### config.mk
export PLATFORM = ihp-sg13g2
export DESIGN_NAME = stopwatch_ctrl
export DESIGN_NICKNAME = d
export VERILOG_FILES = /design/src/rtl/stopwatch_ctrl.sv
export SDC_FILE = /design/constraint.sdc
export NUM_CORES = 1
export LEC_CHECK = 0
export ABC_CLOCK_PERIOD_IN_PS = 1470
export BUFFER_PORTS_ARGS = -buffer_cell sg13g2_buf_2
export CAP_MARGIN = 20
export CORE_MARGIN = 20
export CORE_UTILIZATION = 60
export CTS_CLUSTER_SIZE = 7
export DETAILED_ROUTE_END_ITERATION = 10
export PLACE_DENSITY = 0.85
export SLEW_MARGIN = 10
export SYNTH_ARGS = -nofsm -noshare
export SYNTH_HDL_FRONTEND = slang
export SYNTH_SLANG_ARGS = --single-unit
export TNS_END_PERCENT = 100
### constraint.sdc
create_clock -name clk_100mhz -period 1.47 [get_ports clk_100mhz]
set_input_delay 0 -clock clk_100mhz [delete_from_list [all_inputs] [get_ports clk_100mhz]]
set_output_delay 0 -clock clk_100mhz [all_outputs]
set_load 0.05 [all_outputs]
### src/rtl/stopwatch_ctrl.sv
// stopwatch_ctrl: control sequencer for the stopwatch datapath.
// Generates the 1 Hz / 2 Hz tick pulses, synchronises and debounces the
// board inputs, runs the PAUSED/RUN/ADJ state machine and produces the
// one-cycle count, adjust and clear enables for the datapath.
module stopwatch_ctrl #(
    parameter int DIV_1HZ = 100_000_000,
    parameter int DIV_2HZ = 50_000_000,
    parameter int DB_CYC  = 1_000_000
) (
    input  logic       clk_100mhz,
    input  logic       rst_n,
    input  logic       btn_pause_raw,
    input  logic       btn_clr_raw,
    input  logic       switch_adj,
    input  logic       switch_sel,
    output logic       tick_1hz,
    output logic       tick_2hz,
    output logic       blink,
    output logic       cnt_en,
    output logic       adj_sec_en,
    output logic       adj_min_en,
    output logic       clr,
    output logic [1:0] state_out,
    output logic       is_adj,
    output logic       is_sel_sec
);

    localparam int W1  = (DIV_1HZ > 1) ? $clog2(DIV_1HZ) : 1;
    localparam int W2  = (DIV_2HZ > 1) ? $clog2(DIV_2HZ) : 1;
    localparam int DBW = (DB_CYC > 1) ? $clog2(DB_CYC) : 1;

    localparam logic [W1-1:0]  T1_MAX = W1'(DIV_1HZ - 1);
    localparam logic [W1-1:0]  T1_ONE = W1'(1);
    localparam logic [W2-1:0]  T2_MAX = W2'(DIV_2HZ - 1);
    localparam logic [W2-1:0]  T2_ONE = W2'(1);
    localparam logic [DBW-1:0] DB_MAX = DBW'(DB_CYC - 1);
    localparam logic [DBW-1:0] DB_ONE = DBW'(1);

    typedef enum logic [1:0] {
        ST_PAUSED = 2'b00,
        ST_RUN    = 2'b01,
        ST_ADJ    = 2'b10
    } state_t;

    // Bit order of the synchronised input vector: 0 pause, 1 clear, 2 adj, 3 sel.
    logic [3:0]     sync1_r;
    logic [3:0]     sync2_r;
    logic [DBW-1:0] db_cnt_r [2];
    logic [1:0]     stable_r;
    logic [1:0]     stable_d_r;
    logic [1:0]     press_s;
    logic [W1-1:0]  t1_cnt_r;
    logic [W2-1:0]  t2_cnt_r;
    logic           tick_1hz_r;
    logic           tick_2hz_r;
    logic           blink_r;
    state_t         state_r;
    logic           clr_r;
    logic           adj_sync_s;
    logic           sel_sync_s;

    // Two-flop synchronisers for every asynchronous board input.
    always_ff @(posedge clk_100mhz or negedge rst_n) begin
        if (!rst_n) begin
            sync1_r <= 4'b0000;
            sync2_r <= 4'b0000;
        end else begin
            sync1_r <= {switch_sel, switch_adj, btn_clr_raw, btn_pause_raw};
            sync2_r <= sync1_r;
        end
    end

    assign adj_sync_s = sync2_r[2];
    assign sel_sync_s = sync2_r[3];

    // Button debouncers: accept a new level after DB_CYC consecutive differing samples.
    always_ff @(posedge clk_100mhz or negedge rst_n) begin
        if (!rst_n) begin
            for (int i = 0; i < 2; i++) begin
                db_cnt_r[i] <= '0;
            end
            stable_r   <= 2'b00;
            stable_d_r <= 2'b00;
        end else begin
            stable_d_r <= stable_r;
            for (int i = 0; i < 2; i++) begin
                if (sync2_r[i] == stable_r[i]) begin
                    db_cnt_r[i] <= '0;
                end else if (db_cnt_r[i] == DB_MAX) begin
                    stable_r[i] <= sync2_r[i];
                    db_cnt_r[i] <= '0;
                end else begin
                    db_cnt_r[i] <= db_cnt_r[i] + DB_ONE;
                end
            end
        end
    end

    // One-cycle press pulses on the rising edge of each debounced level.
    assign press_s = stable_r & ~stable_d_r;

    // Free-running tick dividers; blink flips with every 2 Hz tick.
    always_ff @(posedge clk_100mhz or negedge rst_n) begin
        if (!rst_n) begin
            t1_cnt_r   <= '0;
            t2_cnt_r   <= '0;
            tick_1hz_r <= 1'b0;
            tick_2hz_r <= 1'b0;
            blink_r    <= 1'b0;
        end else begin
            if (t1_cnt_r == T1_MAX) begin
                t1_cnt_r   <= '0;
                tick_1hz_r <= 1'b1;
            end else begin
                t1_cnt_r   <= t1_cnt_r + T1_ONE;
                tick_1hz_r <= 1'b0;
            end
            if (t2_cnt_r == T2_MAX) begin
                t2_cnt_r   <= '0;
                tick_2hz_r <= 1'b1;
                blink_r    <= ~blink_r;
            end else begin
                t2_cnt_r   <= t2_cnt_r + T2_ONE;
                tick_2hz_r <= 1'b0;
                blink_r    <= blink_r;
            end
        end
    end

    // Mode state machine: clear beats the adjust switch, which beats pause.
    always_ff @(posedge clk_100mhz or negedge rst_n) begin
        if (!rst_n) begin
            state_r <= ST_PAUSED;
            clr_r   <= 1'b0;
        end else begin
            clr_r <= press_s[1];
            if (press_s[1]) begin
                state_r <= adj_sync_s ? ST_ADJ : ST_PAUSED;
            end else begin
                case (state_r)
                    ST_PAUSED: begin
                        if (adj_sync_s) begin
                            state_r <= ST_ADJ;
                        end else if (press_s[0]) begin
                            state_r <= ST_RUN;
                        end else begin
                            state_r <= ST_PAUSED;
                        end
                    end
                    ST_RUN: begin
                        if (adj_sync_s) begin
                            state_r <= ST_ADJ;
                        end else if (press_s[0]) begin
                            state_r <= ST_PAUSED;
                        end else begin
                            state_r <= ST_RUN;
                        end
                    end
                    ST_ADJ: begin
                        // Leaving adjust always parks in PAUSED; counting is never resumed here.
                        state_r <= adj_sync_s ? ST_ADJ : ST_PAUSED;
                    end
                    default: begin
                        state_r <= ST_PAUSED;
                    end
                endcase
            end
        end
    end

    // Datapath enables are decoded from registered state and registered ticks only.
    assign cnt_en     = tick_1hz_r & (state_r == ST_RUN) & ~clr_r;
    assign adj_sec_en = tick_2hz_r & (state_r == ST_ADJ) & stable_r[0] & sel_sync_s & ~clr_r;
    assign adj_min_en = tick_2hz_r & (state_r == ST_ADJ) & stable_r[0] & ~sel_sync_s & ~clr_r;

    assign tick_1hz   = tick_1hz_r;
    assign tick_2hz   = tick_2hz_r;
    assign blink      = blink_r;
    assign clr        = clr_r;
    assign state_out  = state_r;
    assign is_adj     = (state_r == ST_ADJ);
    assign is_sel_sec = sel_sync_s;

endmodule

==> results.txt, run 1 <==
- Amount of wire on Metal4 after detailed routing: 658 um
- CTS HTree Levels: 4
- Top delay family on crit path: simple AND/OR/NAND/NOR gates
* Largest net degree at the start of global routing: 17
- In this run, synthesis produced a sequential element count of 111.
- Between clock sinks in the finished design, the worst skew comes to 7.29 ps.
- Counting distinct cell types in the post-synthesis netlist gives 32.
* Number of synthesis warnings: 1
* Type of element launching the critical path: register
* Per-cell routed wire length: 24.2 um
* Via total after detailed routing: 4,076
* Worst path depth: 4
* Total CTS buffers: 17
- By count the netlist is led by sg13g2_dfrbpq_1 (111), sg13g2_xnor2_1 (41), sg13g2_nand2_1 (37), sg13g2_nor2_1 (37), sg13g2_o21ai_1 (33).
- The worst register-to-register path begins at db_cnt_r[2]$_DFF_PN0_.
* Critical Path AT: 1530 ps
- Reg-to-reg slack, setup: 130 ps
- For this block, the initial DRC count from the detailed router was 247.
- Measured in cells, the most critical reg-to-reg path has a length of 4.
* Clk Tree Root Cell: sg13g2_buf_4
* Primary flip-flop cell chosen by synthesis mapping: sg13g2_dfrbpq_1
- The final hold violation count came to 0.
- Input and output buffers added on the ports amount to 16.
- The floorplan step defined a core boundary enclosing 16,000 sq um.
- The HPWL after detailed placement is 10,600 um.
- R2r endpoint: db_cnt_r[19]$_DFF_PN0_
- During tapcell insertion the tool placed 0 well taps.
- Of the total power, the clock network draws 0.262.
* Post-synth top area share: 0.547
- Final cell utilization of the core: 0.654
- Maximum vdd ir drop: 9100 uV
- Number of global-route vias before repair: 3,912
- Switching power as a share of total power: 0.131
* Setup Crit Path Kind: register to register
- In this run the worst hold path is classified as input pin to async pin.
- Traced cell by cell, the critical path runs through and4_1 > nand4_1 > or3_1 > a221oi_1.
- Share of cells above drive strength 1: 0.0716
- The critical path contains buffers and inverters numbering 0 combined.
- Detailed Route WL: 14,200 um
* Overall die width: 169 um
- When the netlist entered floorplanning its net count stood at 544.
- Initial core utilization: 0.621
* First-pass GRT wire length: 23,700 um
* Part of the power in registers: 0.721
* Req. time, crit path: 1660 ps
* Die outline height: 169 um
* Mean instance size in the synthesized netlist: 18.5 sq um
* Latest clock arrival within the worst-skew pair: 340 ps
- Pre-Repair DR Iteration Count: 4
* Type of destination of the critical path: register
* Leakage: 0.406 uW
- For this design the total switching power over the nets is 742 uW.
- Top Ports: 17
- Accumulated negative setup slack: 0 ps
- Clock-pin slew on the worst setup and hold paths: 40 ps
* Standard-cell row count: 33
* Routed length on Metal2: 7680 um
- Weighted congestion at the end of routability-driven global placement: 0.488
- Layout area overhead: 5.17%
* Synthesized instance count: 538
- The tool flagged a number of max-cap violations equal to 0.
- Area of the die: 28,400 sq um
* Worst max-slew margin expressed relative to the limit: 0.865
- Setup violations remaining at the end of the flow were counted as 0.
- The number of slew-limit violations in the final report came to 0.
- For this design the ratio of total power to cell area is 543 nW/um^2.
* Total routing usage reported by global routing: 0.0700
- Run status: finished, violations left
- Of the total power, combinational logic draws 0.017.
* Minimum clock period after layout: 1340 ps
- The biggest area contributor in the post-synthesis netlist is sg13g2_dfrbpq_1.
- After detailed routing, the Metal3 layer carries 5850 um of wire.
* TritonCTS clock tree: built
- 0 antenna diodes ended up in the layout.
- Number of instances in the placed design: 565
- Avg Vias per Cell: 6.94
- Crit path largest cell delay: 330 ps
* Violated checks: max-fanout violations
- The number of antenna violations at the first check in global routing was 0.
- Unrepaired setup endpoints after global routing: no
- Termination of the worst setup path: db_cnt_r[19]$_DFF_PN0_
- Counting along the longest clock path gives a buffer depth of 2.
- Number of clock sinks: 111
- sg13g2_dfrbpq_1 is the most common cell in the netlist.
- Number of fill cells: 727
- Largest driver fanout on the critical path: 8
- For this run, design rule violations remaining after detail routing come to 0.
- Number of standard cells in the layout, taps in and fillers out: 587
- The number of max-fanout violations in the final report came to 1.
- Ranking of synthesized cells by area: sg13g2_dfrbpq_1 (55%), sg13g2_xnor2_1 (6.0%), sg13g2_nand4_1 (3.1%)
* Max frequency: 748 MHz
* Congestion Overflow GR: 0
- For the pin with the worst max-slew slack, the measured transition is 338 ps.
- Internal portion of total power: 4930 uW
- Final Net Count: 594
- Cell area after technology mapping: 9930 sq um
* Beginning of the critical path: db_cnt_r[2]$_DFF_PN0_
* Period utilisation layout: 0.910
- In this run the remaining antenna-violating nets after routing total 0.
* Fraction of the yosys area taken by sequential cells: 0.547
* Crit-path slowest cell: sg13g2_nand4_1
==> metal layers <==
| metal | part of all wire | track usage |
|---|---|---|
| Metal2 | 0.54 | 0.189 |
| Metal3 | 0.41 | 0.101 |
| Metal4 | 0.046 | 0.000964 |
| Metal5 | 0 | 0 |
==> cell usage in the layout (no fill, tap or decap) <==
| cell type | instances |
|---|---|
| sg13g2_a21o_1 | 2 |
| sg13g2_a21oi_1 | 25 |
| sg13g2_a221oi_1 | 4 |
| sg13g2_and2_1 | 9 |
| sg13g2_and3_1 | 6 |
| sg13g2_and4_1 | 11 |
| sg13g2_buf_1 | 46 |
| sg13g2_buf_2 | 17 |
| sg13g2_buf_4 | 1 |
| sg13g2_buf_8 | 16 |
| sg13g2_dfrbpq_1 | 111 |
| sg13g2_dlygate4sd3_1 | 4 |
| sg13g2_inv_1 | 28 |
| sg13g2_mux2_1 | 2 |
| sg13g2_nand2_1 | 37 |
| sg13g2_nand2b_1 | 7 |
| sg13g2_nand3_1 | 25 |
| sg13g2_nand3b_1 | 8 |
| sg13g2_nand4_1 | 28 |
| sg13g2_nor2_1 | 37 |
| sg13g2_nor2b_1 | 6 |
| sg13g2_nor3_1 | 10 |
| sg13g2_nor3_2 | 2 |
| sg13g2_nor4_1 | 21 |
| sg13g2_nor4_2 | 3 |
| sg13g2_o21ai_1 | 33 |
| sg13g2_or2_1 | 1 |
| sg13g2_or3_1 | 16 |
| sg13g2_or3_2 | 3 |
| sg13g2_or4_1 | 8 |
| sg13g2_xnor2_1 | 41 |
| sg13g2_xor2_1 | 19 |
==> power by group through the flow <==
stage | sequential [uW] | combinational (uW) | clock (uW)
2_1_floorplan | 4140 | 26.1 | 0
3_3_place_gp | 4130 | 87.8 | 0
3_5_place_dp | 4130 | 90.8 | 0
4_1_cts | 4090 | 97.5 | 1520
5_1_grt | 4090 | 106 | 1620
6_report | 4090 | 95.7 | 1490
==> kinds of logic after synthesis <==
group,synth area share
simple gates,0.241
flops,0.547
compound gates,0.0614
buf+inv,0.0588
xor+xnor,0.0877
mux,0.00365
==> state kept, by name, summed over array words and instances, names as in the netlist, 2 cells and up <==
name	flops
db_cnt_r	40
stable_d_r	2
stable_r	2
state_out	2
sync1_r	4
sync2_r	4
t1_cnt_r	27
t2_cnt_r	26
==> per-stage QoR <==
stage / total power, uW / setup slack [ps] / instance area, sq um / hold slack [ps]
floorplan: 4160 / 309 / 9930 / 32.2
global placement: 4220 / 251 / 9980 / 91.5
detailed placement: 4230 / 148 / 9980 / 91.1
CTS: 5700 / 141 / 10400 / 80.6
global route: 5810 / 20.5 / 10400 / 83.1
finish: 5670 / 132 / 10400 / 77.6
==> layout make-up <==
| class | count | area (sq um) | area share |
|---|---|---|---|
| inverter | 27 | 147 | 0.0141 |
| clock inverter | 1 | 5.44 | 0.000521 |
| sequential | 111 | 5440 | 0.520 |
| timing repair buffer | 67 | 553 | 0.0530 |
| clock buffer | 17 | 392 | 0.0375 |
| multi-input combinational | 364 | 3910 | 0.374 |
==> worst register-to-register path, stage by stage, from the launching register on <==
cell	delay, ps
sg13g2_dfrbpq_1	210
sg13g2_and4_1	280
sg13g2_nand4_1	330
sg13g2_or3_1	220
sg13g2_a221oi_1	150
==> worst min-delay path by stage <==
stage | start | to
2_1_floorplan | btn_pause_raw | sync1_r[0]$_DFF_PN0_
3_3_place_gp | btn_pause_raw | sync1_r[0]$_DFF_PN0_
3_5_place_dp | btn_pause_raw | sync1_r[0]$_DFF_PN0_
4_1_cts | rst_n | t2_cnt_r[21]$_DFF_PN0_
5_1_grt | rst_n | t2_cnt_r[21]$_DFF_PN0_
6_report | rst_n | t2_cnt_r[22]$_DFF_PN0_
==> what timing repair did <==
| action | 4_1_cts | 5_1_grt |
|---|---|---|
| hold endpoints to repair | 4 | 0 |
| hold buffers | 4 | 0 |
| resized for setup | 0 | 0 |
| setup buffers | 0 | 0 |
No activity file was read; power rests on OpenSTA's default activity.
==> run 2: changes to the inputs <==
--- a/config.mk
+++ b/config.mk
@@ -10,6 +10,7 @@
 export CAP_MARGIN = 20
 export CORE_MARGIN = 20
 export CORE_UTILIZATION = 60
+export CTS_BUF_LIST = sg13g2_buf_8
 export CTS_CLUSTER_SIZE = 7
 export DETAILED_ROUTE_END_ITERATION = 10
 export PLACE_DENSITY = 0.85
==> results.txt, run 2 (synthesis results as in run 1) <==
- Initial core utilization: 0.621
* Clock-pin slew on the worst setup and hold paths: 30 ps
* Die outline height: 169 um
- At the later pin of the worst-skew pair, clock insertion delay measures 230 ps.
- Clock tree synthesis found a total of 111 sinks.
* Biggest registers after layout: db_cnt_r: 40 flops, t1_cnt_r: 27 flops, t2_cnt_r: 26 flops
* Weighted congestion at the end of routability-driven global placement: 0.488
* Power density relative to cell area: 545 nW/um^2
* Unrepaired setup endpoints after global routing: no
- IR analysis of the VDD net gives a maximum drop of 12,800 uV.
- Max-cap violations in this run came to 0.
* Reg with most FFs: db_cnt_r
* Commonest non-fill, non-tap cells in the layout: sg13g2_dfrbpq_1 (111), sg13g2_buf_1 (46), sg13g2_xnor2_1 (41), sg13g2_nand2_1 (37), sg13g2_nor2_1 (37)
* Setup skew after layout: 7.98 ps
* Largest net degree at the start of global routing: 17
- Cells along the critical path: and4_1 > nand4_1 > or3_1 > a221oi_1
* Flip-flop count of the largest register after layout: 40
- In the routed layout, each cell is associated on average with a via count of 6.94.
* Overall die width: 169 um
- The worst register-to-register path begins at db_cnt_r[2]$_DFF_PN0_.
- First-pass GRT wire length: 23,700 um
- Most common library cell in the layout ignoring fill and taps: sg13g2_dfrbpq_1
- Metal2 Track Usage GR: 0.189
* TritonCTS clock tree: built
- Top delay family on crit path: simple AND/OR/NAND/NOR gates
- The number of slew-limit violations in the final report is 0.
- Together, buffers and inverters on the worst path number 0.
- The number of global-route vias before repair came to 3,912.
- Setup violations remaining at the end of the flow were counted as 0.
- In the global route stage, Metal4 resource usage came out at 0.000964.
* Minimum clock period after layout: 1330 ps
- Switching power as a share of total power: 0.130
* Pre-Repair DR Iteration Count: 5
- Detailed Route WL: 14,200 um
- TritonCTS created 17 clock buffers.
- Once detailed placement completed, the half-perimeter wirelength came to 10,600 um.
- Leakage: 0.406 uW
- Portion of total power attributed to the clock network: 0.264
- The number of antenna violations at the first check in global routing is 0.
* Worst path depth: 4
- For this run, the slowest stage of the critical path takes 330 ps.
- At the worst endpoint, the required time is 1550 ps.
- In this run the most used layer during global routing was Metal2.
- Antenna diode count: 0
- Crit-path slowest cell: sg13g2_nand4_1
* Per-cell routed wire length: 24.1 um
- Buffers placed on the I/O ports in this run total 16.
- Reg-to-reg slack, setup: 140 ps
- R2r endpoint: db_cnt_r[19]$_DFF_PN0_
- Adding up every negative setup slack in the final design gives 0 ps.
- The checks that failed: max-fanout violations.
* Largest driver fanout on the critical path: 8
- Of the total power, combinational logic draws 0.017.
- In this run the deepest clock path goes through 2 buffers.
- Internal portion of total power: 4960 uW
- The run finished, with violations left.
* Top Ports: 17
- Part of the power in registers: 0.719
- Termination of the worst setup path: db_cnt_r[19]$_DFF_PN0_
* Path depth of the worst reg2reg path: 4
* Layout area overhead: 5.26%
- Congestion Overflow GR: 0
- The H-tree was split into 4 levels.
- For this run, the post-layout net count is 594.
- Dividing the final minimum period by the clock period gives 0.907.
- Net switching power: 739 uW
- The critical path is of the register to register type.
- Total count of hold-check failures in the final report: 0
* Type of element launching the critical path: register
- In this run the tightest slew margin relative to its limit is 0.865.
- In the routed design, unresolved DRC markers number 0.
- The die covers 28,400 sq um.
- The completed layout was analyzed and its total power is 5690 uW.
- Derived from the worst setup path, the maximum achievable clock frequency is 750 MHz.
- In the final layout, the share of cells above drive strength 1 is 0.0716.
* Via total after detailed routing: 4,074
- The critical path starts at db_cnt_r[2]$_DFF_PN0_.
- In this run the worst hold path is classified as input pin to async pin.
* PostCTS Resize Cnt: 0
* Worst Max-Slew Pin Slew: 339 ps
- In this run the remaining antenna-violating nets after routing total 0.
- The detailed router finished its first iteration with 259 violations.
* Area of the placeable core: 16,000 sq um
* Pins over their fanout limit: 1
* Critical Path AT: 1410 ps
* Standard-cell row count: 33
- The flow inserted 0 tap cells.
- In the global route stage, overall resource usage came out at 0.0700.
- In the global route stage, Metal3 resource usage came out at 0.101.
* Clk Tree Root Cell: sg13g2_buf_8
- Type of destination of the critical path: register
[run 2: cell count changes in the layout (fill, tap and decap cells not counted)]
cell and delta:
sg13g2_buf_4 -1, sg13g2_buf_8 +1
[run 2: worst min path at each step]
stage / start / endpoint / slack, ps / cells past startpoint
finish: rst_n / t2_cnt_r[22]$_DFF_PN0_ / 190 / 2
detailed placement: btn_pause_raw / sync1_r[0]$_DFF_PN0_ / 90 / 1
global route: sync1_r[0]$_DFF_PN0_ / sync2_r[0]$_DFF_PN0_ / 190 / 0
global placement: btn_pause_raw / sync1_r[0]$_DFF_PN0_ / 90 / 1
floorplan: btn_pause_raw / sync1_r[0]$_DFF_PN0_ / 30 / 0
CTS: rst_n / t2_cnt_r[22]$_DFF_PN0_ / 190 / 2
[run 2: repair_timing]
item / CTS / global route
setup buffers: 0 / 0
endpoints found under the hold margin: 4 / 0
hold buffers: 4 / 0
[run 2: final cells by class]
class	count	area (sq um)
clock buffers	17	401
repair buffers	67	553
flip-flops and latches	111	5440
clock inverters	1	5.44
inverters	27	147
multi-input cells	364	3910
fillers	725	5530
[run 2: per-layer routing]
| layer | vias up | routed length, um |
|---|---|---|
| Metal1 | 2073 | - |
| Metal2 | 1860 | 7620 |
| Metal3 | 141 | 5840 |
| Metal4 | 0 | 701 |
| Metal5 | - | 0 |
[run 2: power by group through the flow]
| stage | clock (uW) | sequential [uW] | combinational [uW] |
|---|---|---|---|
| 2_1_floorplan | 0 | 4140 | 26.1 |
| 3_3_place_gp | 0 | 4130 | 87.8 |
| 3_5_place_dp | 0 | 4130 | 90.8 |
| 4_1_cts | 1540 | 4090 | 97.5 |
| 5_1_grt | 1640 | 4090 | 106 |
| 6_report | 1500 | 4090 | 95.6 |
[run 2: per-stage QoR]
| step | hold slack (ps) | instance area (sq um) | std cells | util | setup slack, ps |
|---|---|---|---|---|---|
| after global routing | 192 | 10500 | 587 | 0.654 | 22.1 |
| after floorplan | 32.2 | 9930 | 538 | - | 309 |
| after CTS | 191 | 10500 | 587 | 0.654 | 143 |
| after global placement | 91.5 | 9980 | 565 | 0.625 | 251 |
| after detailed placement | 91.1 | 9980 | 565 | 0.625 | 148 |
| final | 186 | 10500 | 587 | 0.654 | 137 |
[run 2: worst register-to-register path, stage by stage (launching register included)]
cell and delay (ps):
sg13g2_dfrbpq_1 210, sg13g2_and4_1 280, sg13g2_nand4_1 330, sg13g2_or3_1 220
sg13g2_a221oi_1 150
==> run 3: changes to the inputs <==
--- a/config.mk
+++ b/config.mk
@@ -5,7 +5,7 @@
 export SDC_FILE = /design/constraint.sdc
 export NUM_CORES = 1
 export LEC_CHECK = 0
-export ABC_CLOCK_PERIOD_IN_PS = 1470
+export ABC_CLOCK_PERIOD_IN_PS = 1700
 export BUFFER_PORTS_ARGS = -buffer_cell sg13g2_buf_2
 export CAP_MARGIN = 20
 export CORE_MARGIN = 20
==> constraint.sdc (replaced) <==
create_clock -name clk_100mhz -period 1.7 [get_ports clk_100mhz]
set_input_delay 0 -clock clk_100mhz [delete_from_list [all_inputs] [get_ports clk_100mhz]]
set_output_delay 0 -clock clk_100mhz [all_outputs]
set_load 0.05 [all_outputs]
==> results.txt, run 3 (synthesis results as in run 1) <==
- Run status: finished, violations left
* Violated checks: max-fanout violations
- Summed over all nets, the half-perimeter wirelength after detailed placement is 10,300 um.
- First-pass GRT wire length: 22,900 um
* Worst max-slew margin expressed relative to the limit: 0.864
- First DRT Iteration DRCs: 209
- After detailed routing, the average wire length per cell comes to 23.9 um.
- Avg Vias per Cell: 6.87
- Counting every sink on the clock net gives 111.
* Routed wl Metal3: 5740 um
- Across all hold checks on the routed design, the worst slack comes to 14.1 ps.
- Die outline height: 169 um
* DRC violation count after routing: 0
* Overall die width: 169 um
- The number of global-route vias before repair came to 3,839.
* Final Net Count: 584
- For this configuration, the core starts out at a cell density of 0.621.
* Max frequency: 726 MHz
- Top delay family on crit path: simple AND/OR/NAND/NOR gates
* Total CTS buffers: 17
- Dividing total power by cell area gives a power density of 475 nW/um^2.
* Antenna viol nets, final: 0
- The library cells used most frequently in the layout, excluding fill and tap cells, are sg13g2_dfrbpq_1 (111), sg13g2_xnor2_1 (41), sg13g2_nand2_1 (37), sg13g2_nor2_1 (37), sg13g2_buf_1 (35).
- Routability-driven placement finished with a final weighted congestion of 0.488.
- The final hold violation count is 0.
- Type of destination of the critical path: register
- Area of the placeable core: 16,000 sq um
- After detailed routing, the wire length on Metal2 is 7620 um.
* Pins over their fanout limit: 1
- Area of the die: 28,400 sq um
- Clock-pin slew on the worst setup and hold paths: 30 ps
- The tightest min-delay check is of the input pin to async pin type.
* Post-detailed-placement cell area: 9910 sq um
* Period utilisation layout: 0.810
- During tapcell insertion the tool placed 0 well taps.
- Data on the critical path is required at its endpoint by 1800 ps.
- Count of endpoints failing setup in the final report: 0
* Total routing usage reported by global routing: 0.0675
- Detailed Route WL: 13,800 um
* Latest clock arrival within the worst-skew pair: 230 ps
- The routed design could run at a clock period as short as 1380 ps.
- TritonCTS built the clock tree.
- Most common library cell in the layout ignoring fill and taps: sg13g2_dfrbpq_1
- The detailed router placed 3,965 vias in this run.
- The pre-antenna-repair detailed-routing pass consisted of 5 iterations.
- Relative to the synthesized area, the layout overhead comes to 4.55%.
* Post-CTS setup buffers: 0
- Largest net degree at the start of global routing: 17
- The repair_antennas step left the layout with diodes totalling 0.
* Biggest registers after layout: db_cnt_r: 40 flops, t1_cnt_r: 27 flops, t2_cnt_r: 26 flops
* Type of element launching the critical path: register
- Critical Path AT: 1480 ps
- The number of buffers and inverters on the critical path is 1.
- For this run the aggregate overflow at the end of global routing stands at 0.
- Share of cells above drive strength 1: 0.0745
- Unrepaired setup endpoints after global routing: no
- Largest driver fanout on the critical path: 6
- Standard-cell row count: 33
- On the worst path, the slowest cell contributes a delay of 330 ps.
* Number of antenna violations at the first check in global routing: 0
- Crit-path slowest cell: sg13g2_nor4_2
- Buffers placed on the I/O ports in this run total 16.
- Leakage: 0.408 uW
* Accumulated negative setup slack: 0 ps
- Flip-flop count of the largest register after layout: 40
* Longest Clk Path Bufs: 2
- CTS HTree Levels: 4
- Max-slew violation count: 0
- The finished cells cover 10,400 sq um.
- At the pin with the least slew margin, the transition time is 341 ps.
- The tree is rooted in a sg13g2_buf_8.
* Reg with most FFs: db_cnt_r
* Maximum vdd ir drop: 6620 uV
- Cells along the critical path: and4_1 > nand4_1 > nor4_2 > buf_1 > a21oi_1
* Amount of wire on Metal4 after detailed routing: 426 um
- Number of maximum-capacitance violations: 0
- The critical path is of the register to register type.
* Setup skew after layout: 4.75 ps
- 17 I/O pins were placed.
-- run 3: cell count changes in the layout (fill, tap and decap cells not counted), sizes merged --
cell	change
buf	-10
-- run 3: cell type report --
cell class                 instances  area [sq um]
fill                             737          5600
clock buffer                      17           401
inverter                          27           147
sequential                       111          5440
multi-input combinational        364          3910
clock inverter                     1          5.44
timing repair buffer              57           483
-- run 3: where the power goes --
part	internal, uW	switching, uW
Clock	731	580
Sequential	3530	12.4
Combinational	25.9	55.4
-- run 3: repair_timing --
action	4_1_cts	5_1_grt
hold endpoints to repair	4	0
hold buffers	4	0
gates resized for setup	0	0
-- run 3: final timing paths --
path	end	slack (ps)	cells past startpoint	from
worst max-delay path	t2_cnt_r[20]$_DFF_PN0_	320	5	t2_cnt_r[0]$_DFF_PN0_
worst min-delay path	t2_cnt_r[15]$_DFF_PN0_	10	1	rst_n
worst max register to register	t2_cnt_r[20]$_DFF_PN0_	320	5	t2_cnt_r[0]$_DFF_PN0_
worst min register to register	sync2_r[0]$_DFF_PN0_	190	0	sync1_r[0]$_DFF_PN0_
max in group asynchronous	clr$_DFF_PN0_	1080	4	rst_n
min in group clk_100mhz	sync2_r[0]$_DFF_PN0_	190	0	sync1_r[0]$_DFF_PN0_
-- run 3: layer usage --
layer,global-route usage,up-vias,share of wire
Metal3,0.0969,97,0.42
Metal5,0,-,0
Metal1,-,2048,-
Metal2,0.183,1820,0.55
Metal4,0.000643,0,0.031
-- run 3: worst register-to-register path, stage by stage, from the launching register on --
cell and delay, ps:
sg13g2_dfrbpq_1 240, sg13g2_and4_1 200, sg13g2_nand4_1 250, sg13g2_nor4_2 330, sg13g2_buf_1 190, sg13g2_a21oi_1 50
-- run 3: stage by stage --
| stage | util | setup WS (ps) | std cells | total power (uW) |
|---|---|---|---|---|
| 3_5_place_dp | 0.620 | 338 | 555 | 3650 |
| 6_report | 0.650 | 323 | 577 | 4930 |
| 5_1_grt | 0.650 | 221 | 577 | 5050 |
| 3_3_place_gp | 0.620 | 381 | 555 | 3650 |
| 2_1_floorplan | - | 539 | 538 | 3600 |
| 4_1_cts | 0.650 | 331 | 577 | 4960 |
